## src/rtl/bin_to_bcd_serial_pkg.sv

```systemverilog
// Shared constants and helpers for the serial binary-to-BCD converter and
// the HEX display path that consumes its digits.
package bin_to_bcd_serial_pkg;

  localparam int         DIGIT_W     = 4;
  localparam logic [3:0] ADD3_THRESH = 4'd5;

  typedef enum logic [1:0] {
    ST_IDLE  = 2'd0,
    ST_SHIFT = 2'd1,
    ST_DONE  = 2'd2
  } conv_state_e;

  function automatic longint unsigned pow10(input int n);
    longint unsigned p = 1;
    for (int i = 0; i < n; i++) p = p * 10;
    return p;
  endfunction

endpackage

```

## src/rtl/bin_to_bcd_serial_add3.sv

```systemverilog
// One BCD digit's double-dabble correction: digits of 5 or more get +3 so
// the following left shift carries cleanly into the next decade.
module bcd_add3_digit
  import bin_to_bcd_serial_pkg::*;
(
  input  logic [DIGIT_W-1:0] din,
  output logic [DIGIT_W-1:0] dout
);

  assign dout = (din >= ADD3_THRESH) ? din + 4'd3 : din;

endmodule

```

## src/rtl/bin_to_bcd_serial.sv

```systemverilog
// Iterative shift-and-add-3 binary-to-BCD converter, one bit per clock, with
// start/busy/done handshake and a leading-zero blank mask for the HEX displays.
module bin_to_bcd_serial
  import bin_to_bcd_serial_pkg::*;
#(
  parameter int BIN_W  = 16,
  parameter int DIGITS = 5
) (
  input  logic                      clk,
  input  logic                      reset,
  input  logic                      start,
  input  logic [BIN_W-1:0]          bin_in,
  output logic                      busy,
  output logic                      done,
  output logic [DIGIT_W*DIGITS-1:0] bcd_out,
  output logic [DIGITS-1:0]         digit_blank
);

  localparam int                CNT_W     = $clog2(BIN_W + 1);
  localparam logic [DIGITS-1:0] BLANK_RST = {{(DIGITS-1){1'b1}}, 1'b0};

  if (BIN_W < 4) begin : g_bad_width
    $error("bin_to_bcd_serial: BIN_W must be at least 4");
  end
  if (pow10(DIGITS) <= ((longint'(1) << BIN_W) - 1)) begin : g_bad_digits
    $error("bin_to_bcd_serial: DIGITS too small for BIN_W");
  end

  conv_state_e               state;
  logic [BIN_W-1:0]          shift_reg, shift_nxt;
  logic [DIGIT_W*DIGITS-1:0] scratch, adj, scratch_nxt;
  logic [CNT_W-1:0]          cnt;
  logic [DIGITS-1:0]         blank_nxt;

  for (genvar d = 0; d < DIGITS; d++) begin : g_digit
    bcd_add3_digit u_add3 (
      .din  (scratch[DIGIT_W*d +: DIGIT_W]),
      .dout (adj[DIGIT_W*d +: DIGIT_W])
    );
  end

  assign {scratch_nxt, shift_nxt} = {adj, shift_reg} << 1;

  // Blank a digit only when it and every digit above it are zero; ones never blank.
  always_comb begin
    blank_nxt = '0;
    blank_nxt[DIGITS-1] = (scratch_nxt[DIGIT_W*(DIGITS-1) +: DIGIT_W] == '0);
    for (int i = DIGITS - 2; i >= 1; i--)
      blank_nxt[i] = blank_nxt[i+1] & (scratch_nxt[DIGIT_W*i +: DIGIT_W] == '0);
  end

  always_ff @(posedge clk) begin
    if (reset) begin
      state       <= ST_IDLE;
      busy        <= 1'b0;
      done        <= 1'b0;
      bcd_out     <= '0;
      digit_blank <= BLANK_RST;
      scratch     <= '0;
      shift_reg   <= '0;
      cnt         <= '0;
    end else begin
      case (state)
        ST_IDLE, ST_DONE: begin
          done <= 1'b0;
          if (start) begin
            shift_reg <= bin_in;
            scratch   <= '0;
            cnt       <= CNT_W'(BIN_W);
            busy      <= 1'b1;
            state     <= ST_SHIFT;
          end else begin
            state <= ST_IDLE;
          end
        end
        ST_SHIFT: begin
          scratch   <= scratch_nxt;
          shift_reg <= shift_nxt;
          cnt       <= cnt - 1'b1;
          // Last shift publishes the result straight from the shifted scratch.
          if (cnt == CNT_W'(1)) begin
            busy        <= 1'b0;
            done        <= 1'b1;
            bcd_out     <= scratch_nxt;
            digit_blank <= blank_nxt;
            state       <= ST_DONE;
          end
        end
        default: begin
          busy  <= 1'b0;
          done  <= 1'b0;
          state <= ST_IDLE;
        end
      endcase
    end
  end

endmodule
```

## config.mk

```make
export PLATFORM = asap7
export DESIGN_NAME = bin_to_bcd_serial
export DESIGN_NICKNAME = d
export VERILOG_FILES = /design/src/rtl/bin_to_bcd_serial_pkg.sv /design/src/rtl/bin_to_bcd_serial_add3.sv /design/src/rtl/bin_to_bcd_serial.sv
export SDC_FILE = /design/constraint.sdc
export NUM_CORES = 1
export LEC_CHECK = 0
export ABC_AREA = 1
export BUFFER_PORTS_ARGS = -buffer_cell BUFx4_ASAP7_75t_R
export CORE_ASPECT_RATIO = 1.75
export CORE_MARGIN = 1.5
export CORE_UTILIZATION = 65
export CORNER = TC
export CTS_BUF_LIST = BUFx4_ASAP7_75t_R BUFx8_ASAP7_75t_R
export CTS_CLUSTER_SIZE = 16
export DETAILED_ROUTE_END_ITERATION = 16
export HOLD_SLACK_MARGIN = 3.0
export PLACE_DENSITY = 0.95
export SYNTH_ARGS = -nofsm -noshare
export SYNTH_HDL_FRONTEND = slang
export SYNTH_SLANG_ARGS = --single-unit
export TNS_END_PERCENT = 1
```

## constraint.sdc

```tcl
# times in ps, capacitances in fF
create_clock -name clk -period 380 [get_ports clk]
set_clock_uncertainty 5 [all_clocks]
set_input_delay 38 -clock clk [delete_from_list [all_inputs] [get_ports clk]]
set_output_delay 38 -clock clk [all_outputs]
set_load 2 [all_outputs]
```

# ---- After elaboration in Yosys (flattened, before gate mapping)
# Index checks and enable logic that the tools add are counted.
dict set report classes {
  n_reduce_logical 11
  shift 0
  bitwise_logic 4
  n_mux 17
  n_addsub 6
  multipliers 0
  eq_ne 5
  n_lt_le_gt_ge 5
  div 0
}
# operator count
set op_table {}
lappend op_table {{$pmux 20 s2} 1}
lappend op_table {{$pmux 16 s2} 1}
lappend op_table {{$ge 4x3->1 const B} 5}
lappend op_table {{$mux 20} 1}
lappend op_table {{$add 4x2->4 const B} 4}
lappend op_table {{$logic_not 4->1} 4}
lappend op_table {{$mux 16} 1}
lappend op_table {{$mux 4} 4}
lappend op_table {{$pmux 5 s2} 1}
lappend op_table {{$reduce_and 2->1} 3}
lappend op_table {{$eq 5x1->1 const B} 1}
lappend op_table {{$mux 5} 1}
lappend op_table {{$sub 5x1->5 const B} 1}
lappend op_table {{$ne 2x2->1 const B} 2}
lappend op_table {{$pmux 2 s2} 1}
lappend op_table {{$reduce_or 2->1} 2}
lappend op_table {{$add 3x2->3 const B} 1}
lappend op_table {{$and 1x1->1} 3}
lappend op_table {{$mux 1} 3}
lappend op_table {{$mux 3} 1}
lappend op_table {{$eq 2x1->1 const B} 1}
lappend op_table {{$eq 2x2->1 const B} 1}
lappend op_table {{$logic_not 2->1} 1}
lappend op_table {{$mux 2} 1}
lappend op_table {{other kinds (3)} 3}
dict set report totals {
  input_bits 19
  romBits 0
  latch_bits 0
  ramBits 0
  mem_count 0
  ff_bits 69
}

# ---- Logic depth before layout (Yosys ltp)
# Gate-level depths: netlist of run 1.
dict set report depth {
  depth_word 6
  mapped_depth 8
  ltp_nobuf 8
}

# ---- Cells and area by module
# A second synthesis of run 1 with hierarchy kept.
dict set report unflattened {
  cells_unflattened 443
  area_unflattened_um2 55.579
}
# module area_each_um2 seq_area_each_um2 n_inst cells_per_inst
set by_module_without_submodules {}
lappend by_module_without_submodules {bin_to_bcd_serial 47.487 20.120 1 368}
lappend by_module_without_submodules {bcd_add3_digit 1.618 0.000 5 15}

# ---- Worst setup path after synthesis of run 1
# OpenSTA, ideal clock, no wires.
dict set report synth_timing {
  path_kind {register -> register}
  startpoint {register scratch[9]}
  endpoint {register digit_blank[1]}
  slack_ps 148.8
  synth_period_minus_slack_ps 231.2
  stages_incl_launch_ff 8
  t_arrival_ps 205.4
  setup_time_ps 20.8
  cell_sequence {DFFHQNx1 -> NAND2x1 -> AOI21x1 -> XOR2x2 -> NAND2x1 -> NOR2x1 -> NAND3x1 -> OAI21x1}
}
dict set report synth_between {
  elab_chain_len 6
}
# item line_no
set synth_rtl {}
lappend synth_rtl {{start, declared} bin_to_bcd_serial.sv:31} ;# logic [DIGIT_W*DIGITS-1:0] scratch, adj, scratch_nxt;
lappend synth_rtl {{start signal, assigned} bin_to_bcd_serial.sv:77} ;# scratch <= scratch_nxt;
lappend synth_rtl {{$add 4x2->4 / $ge 4x3->1 (equally long branches)} bin_to_bcd_serial_add3.sv:10} ;# assign dout = (din >= ADD3_THRESH) ? din + 4'd3 : din;
lappend synth_rtl {{$mux 4 (*)} bin_to_bcd_serial_add3.sv:10}
lappend synth_rtl {{$logic_not 4->1} bin_to_bcd_serial.sv:49} ;# blank_nxt[i] = blank_nxt[i+1] & (scratch_nxt[DIGIT_W*i +: DIGIT_W] == '0);
lappend synth_rtl {{$and 1x1->1} bin_to_bcd_serial.sv:49}
lappend synth_rtl {{$and 1x1->1 (*) (2 in a row)} bin_to_bcd_serial.sv:49}
lappend synth_rtl {{end signal, assigned} bin_to_bcd_serial.sv:85} ;# digit_blank <= blank_nxt;
lappend synth_rtl {{end, declared} bin_to_bcd_serial.sv:16} ;# output logic [DIGITS-1:0] digit_blank
# Mark *: on every way between the ends. The rest lies on a longest branch, timed or not.
# A chain may end at the register's enable or synchronous reset.

# ---- Worst setup path after layout of run 1
dict set report layout_timing {
  startpoint {register state[0]}
  endpoint {register scratch[16]}
}
dict set report layout_between {
  elab_chain_len 4
}
# item line_no
set layout_rtl {}
lappend layout_rtl {{start, declared} bin_to_bcd_serial.sv:29} ;# conv_state_e state;
lappend layout_rtl {{start signal, assigned} bin_to_bcd_serial.sv:54} ;# state <= ST_IDLE;
lappend layout_rtl {{start signal, assigned} bin_to_bcd_serial.sv:71} ;# state <= ST_SHIFT;
lappend layout_rtl {{start signal, assigned} bin_to_bcd_serial.sv:73} ;# state <= ST_IDLE;
lappend layout_rtl {{$eq 2x2->1 / $logic_not 2->1 (equally long branches)} bin_to_bcd_serial.sv:63} ;# case (state)
lappend layout_rtl {{$reduce_or 2->1} bin_to_bcd_serial.sv:63}
lappend layout_rtl {{$ne 2x2->1 (no source line) / $reduce_bool 2->1 (equally long branches)} --}
lappend layout_rtl {{$reduce_and 2->1 (no source line)} --}
# Parallel ways exist; a longest one is shown, timed or not.

==> results of run 1 <==
==> worst max-delay path: stages (launching register included) <==
cell	delay, ps
DFFHQNx1	84
AND2x2	54
NOR2x2	59
INVx1	35
OAI22x1	22
AND2x2	24
==> placed cells by master (no fill, tap or decap), drive strengths merged, types with 3 or more instances in the layout <==
cell / netlist / layout
NAND3: 3 / 3
INV: 80 / 85
OAI21: 8 / 8
AND3: 21 / 21
AOI21: 19 / 19
OR3: 3 / 3
NOR2: 18 / 18
DFFHQN: 69 / 69
OA21: 33 / 33
AO32: 22 / 22
NAND2: 14 / 14
XOR2: 7 / 7
BUF: 24 / 59
AND2: 29 / 29
AO21: 43 / 43
OAI22: 3 / 3
==> timing repair <==
item | in CTS | in global routing
setup buffers | 0 | 0
hold buffers | 1 | 0
setup endpoints to repair | 0 | 0
hold endpoints to repair | 3 | 0
==> kinds of logic after synthesis <==
group / count (synthesis) / synth area share
AOI/OAI and AO/OA: 131 / 0.279
xor gates and xnor gates: 7 / 0.0229
buffers and inverters: 104 / 0.114
DFF: 69 / 0.410
other: 1 / 0.000892
and+or+nand+nor: 89 / 0.172
==> power groups by stage <==
stage	Clock [W]	Combinational (W)	Sequential (W)
6_report	0.000133	0.0000582	0.000231
5_1_grt	0.000141	0.0000611	0.000231
4_1_cts	0.000134	0.0000583	0.000231
3_5_place_dp	0	0.0000579	0.000240
3_3_place_gp	0	0.0000571	0.000239
2_1_floorplan	0	0.0000488	0.000238
==> final timing paths <==
path,from,end,slack (ps),cells after the start
worst max register to register,state[0],scratch[16],82,5
worst max-delay path,state[0],scratch[16],82,5
worst min register to register,bcd_out[7],bcd_out[7],48,1
worst min-delay path,bin_in[12],shift_reg[12],14,3
==> layout make-up <==
type | count | area (um2)
inverter | 80 | 3.57
sequential | 69 | 20.1
tie | 1 | 0.0437
tap | 84 | 2.45
clock buffer | 11 | 1.20
fill | 372 | 18.3
clock inverter | 5 | 0.306
timing repair buffer | 48 | 4.83
multi-input combinational | 227 | 23.3
==> cell usage after synthesis <==
library cell and n:
AND2x2 28, AND2x4 1, AND3x1 17, AND3x2 2, AND3x4 2, AO21x1 42
AO21x2 1, AO22x1 1, AO32x1 22, AOI21x1 19, AOI22x1 1, BUFx2 14
BUFx3 7, BUFx4f 1, BUFx6f 2, DFFHQNx1 69, INVx1 77, INVx2 1
INVx3 2, NAND2x1 13, NAND2x2 1, NAND3x1 3, NOR2x1 17, NOR2x2 1
OA211x2 1, OA21x2 33, OAI21x1 8, OAI22x1 3, OR2x2 1, OR3x1 3
TIELOx1 1, XOR2x2 7
==> metal layers <==
| layer | vias to the layer above | wire length, um | part of all wire |
|---|---|---|---|
| M1 | 1378 | - | - |
| M2 | 1741 | 278 | 0.34 |
| M3 | 143 | 451 | 0.55 |
| M4 | 31 | 62 | 0.076 |
| M5 | 0 | 27 | 0.033 |
| M6 | 0 | 0 | 0 |
| M7 | - | 0 | 0 |
==> through the flow <==
| step | cell area, um2 | std cells | util | hold slack, ps | power [W] |
|---|---|---|---|---|---|
| floorplan | 49.0 | 401 | - | 42.2 | 0.000287 |
| global placement | 54.2 | 508 | 0.731 | 47.7 | 0.000297 |
| detailed placement | 54.2 | 508 | 0.731 | 48.3 | 0.000298 |
| CTS | 55.8 | 525 | 0.753 | 12.1 | 0.000424 |
| global route | 55.8 | 525 | 0.753 | 10.5 | 0.000433 |
| finish | 55.8 | 525 | 0.753 | 13.7 | 0.000422 |
==> results.cfg, run 1 <==
[drt]
antenna_left = 0
wl_per_cell_um = 1.56
dr_total_vias = 3293
first_iter_violations = 73
vias_per_cell = 6.27
drc = 0
wl_um = 819
drtPass1Iterations = 3

[synthesis]
netlist_instances = 401
syn_area_um2 = 49.0
ys_seq_area_frac = 0.410
yosysTopAreaCell = DFFHQNx1
synth.top_cells.by_area = DFFHQNx1 41%, AO21x1 7.5%, INVx1 6.9%
ys_ff_latch = 69
synth_top_area_share = 0.410
avgSynthCellArea_um2 = 0.122
synth_cell_type_count = 32
synth_nets = 420
yosysWarningCount = 1

[clocking]
clock_path_buffers = 2
path_clk_slew_ps = 22
htreeDepth = 3
ctsResizeCount = 0
cts_root_buf = BUFx4
tritoncts_num_sinks = 69
cts_buffers = 9
cts_tree = done
clk_latency_ps = 63

[run]
cap_violations = 0

[setup_path]
crit_required_ps = 426
crit_fanout = 36
critPathArrivalTime_ps = 344
end_kind = flip-flop
start_kind = flip-flop
setup.worst_path.class = reg2reg

[sta]
tns_ps = 0
hold_viol_final = 0
maxSlewViolCount = 0
max_freq_mhz = 3350
min_period_over_period = 0.785
slew_headroom = 0.600
rsz0062_at_grt = false
final.min_clock_period_ps = 298
worst_slew_pin_slew_ps = 128
setup_viol = 0
setup_ws_ps = 81.9

[placed_design]
hpwlAfterDp_um = 615
dp_slack_ps = 84.5
place_congestion = 0.493
placement.io_buffers = 44

[final_layout]
syn_to_final_growth_pct = 13.7
n_antenna_cell = 0
fin_nets = 455
drive_gt1_frac = 0.329

[floorplanning]
die_h_um = 14.5
start_util = 0.662
core_um2 = 74.1
io_pins = 46
row_count = 42
die-area_um2 = 139
die_x_um = 9.57

[pwr]
internal_power_w = 0.000313
p_sw_w = 0.000109
combPwrFrac = 0.138
powerDensity_mw_per_mm2 = 7570
p_leak_nw = 56.2
sequentialPowerShare = 0.546
swShare = 0.258
clockPowerShare = 0.316
peakVddDrop_mv = 2.39

[global_routing]
top_usage_layer = M3
use_m4 = 0.0280
grt_use_total = 0.0767
grt_pass1_wl_um = 1380
grt_max_degree = 54
overflow = 0
use_m2 = 0.144
grt_pass1_vias = 3225
grt_use_m3 = 0.169

[run_status]
outcome = complete, no violations

[worst_hold_path]
hold_path_class = in2reg
No activity file was read; power rests on OpenSTA's default activity.
==> run 2: changes to the inputs <==
CORE_UTILIZATION = 54   (was 65)
PLACE_DENSITY = 0.88   (was 0.95)
clock period = 255 ps   (was 380 ps; I/O delays follow)
==> run 2 against run 1 <==
  * Core utilization shrank 10 points
  * Die area up 15%
  * Cell count grew 5.7%
  * Critical path type unchanged
  * Power grew 54%
  * Combinational power grew 66%
  * Clock power up 56%
  * Final area rose by 4.4%
  * Register-to-register slack worse by 73 ps
==> results.cfg, run 2 (synthesis results as in run 1) <==
[floorplanning]
io_pins = 46
row_count = 46
die_x_um = 10.2
core_um2 = 89.2
die_h_um = 15.6
die-area_um2 = 159
start_util = 0.550

[setup_path]
start_kind = flip-flop
cpMaxStageDelayCell = DFFHQNx1
crit_chain = INVx3 > AND2x4 > AND3x4 > INVx3 > BUFx3 > OA21x2
critPathArrivalTime_ps = 291
setup.worst_path.class = reg2reg
slowest_delay_ps = 66
crit_fanout = 14
end_kind = flip-flop
crit_required_ps = 301
cpMostUsedCell = INVx3

[sta]
setup_viol = 0
tns_ps = 0
rsz0062_at_grt = false
slew_headroom = 0.788
maxSlewViolCount = 0
worst_slew_pin_slew_ps = 67.9
hold_viol_final = 0
max_freq_mhz = 4070
hold_slack_ps = 11.5
min_period_over_period = 0.964
final.min_clock_period_ps = 246

[global_routing]
overflow = 0
grt_pass1_wl_um = 1470
grt_use_total = 0.0712
grt_max_degree = 54
grt_pass1_vias = 3345

[worst_hold_path]
hold_path_class = in2reg

[drt]
wl_m4_um = 66
dr_total_vias = 3368
drtPass1Iterations = 2
drc = 0
route.m3.wl_um = 466
first_iter_violations = 59
wl_per_cell_um = 1.56
antenna_left = 0
wl_um = 865
vias_per_cell = 6.07
m2_length_um = 301

[pwr]
internal_power_w = 0.000491
peakVddDrop_mv = 2.85
clockPowerShare = 0.322
p_leak_nw = 60.0
p_sw_w = 0.000158
swShare = 0.243
combPwrFrac = 0.149
power_w = 0.000648
sequentialPowerShare = 0.529
powerDensity_mw_per_mm2 = 11100

[run]
cap_violations = 0

[run_status]
outcome = complete, no violations

[placed_design]
placed_area_um2 = 55.9
place_congestion = 0.523
placement.io_buffers = 44
hpwlAfterDp_um = 663

[clocking]
clk_latency_ps = 62
clock_path_buffers = 2
cts_setup_buffers = 0
cts_root_buf = BUFx4
tritoncts_num_sinks = 69
cts_tree = done
cts_buffers = 9
path_clk_slew_ps = 21
htreeDepth = 3

[final_layout]
fin_nets = 479
n_antenna_cell = 0
fin_area_um2 = 58.2
final.fill_count = 479
syn_to_final_growth_pct = 18.7
drive_gt1_frac = 0.361
final_common_cell = INVx1
layout_common_cells = 77 x INVx1, 69 x DFFHQNx1, 55 x BUFx4
==> run 2: changes by cell type in the layout (fill, tap and decap cells not counted), sizes merged <==
cell,delta
BUF,+26
INV,-4
==> run 2: cell type report <==
type / count / area [um2] / area share
clock buffer: 13 / 1.47 / 0.0253
clock inverter: 1 / 0.0875 / 0.00150
inverter: 80 / 3.57 / 0.0614
multi-input combinational: 227 / 23.3 / 0.400
sequential: 69 / 20.1 / 0.346
tap: 92 / 2.68 / 0.0461
tie: 1 / 0.0437 / 0.000752
timing repair buffer: 72 / 6.97 / 0.120
==> run 2: power by group through the flow <==
stage / combinational, W / clock [W] / sequential, W
final: 0.0000968 / 0.000208 / 0.000343
after global routing: 0.000102 / 0.000220 / 0.000343
after CTS: 0.0000969 / 0.000211 / 0.000343
after detailed placement: 0.0000941 / 0 / 0.000356
after global placement: 0.0000931 / 0 / 0.000356
after floorplan: 0.0000727 / 0 / 0.000355
==> run 2: worst paths after layout <==
| kind | startpoint | to | slack [ps] | cells past startpoint |
|---|---|---|---|---|
| max | state[0] | bcd_out[19] | 9 | 6 |
| min | start | shift_reg[7] | 12 | 3 |
| max reg2reg | state[0] | bcd_out[19] | 9 | 6 |
| min reg2reg | bcd_out[11] | bcd_out[11] | 48 | 1 |
==> run 2: worst max-delay path, delay by kind of cell, from the launching register on <==
kind / cells / cell delay, ps
compound gates: 1 / 24
simple gates: 2 / 61
buf+inv: 3 / 74
flops: 1 / 66
==> run 2: routing by layer <==
layer  share of wire  track usage
M7                 0            0
M6                 0            0
M5             0.035       0.0277
M4             0.076       0.0269
M3              0.54        0.157
M2              0.35        0.133
==> run 2: stage by stage <==
step	cells	util	setup slack, ps
after global placement	531	0.627	13.9
after floorplan	401	-	23.8
after global routing	555	0.653	1.54
final	555	0.653	9.10
after CTS	554	0.652	10.3
after detailed placement	531	0.627	10.8
==> run 2: repair_timing <==
item                      in CTS  in global routing
hold buffers                   9                  1
resized for setup              0                  0
hold endpoints to repair      13                  1
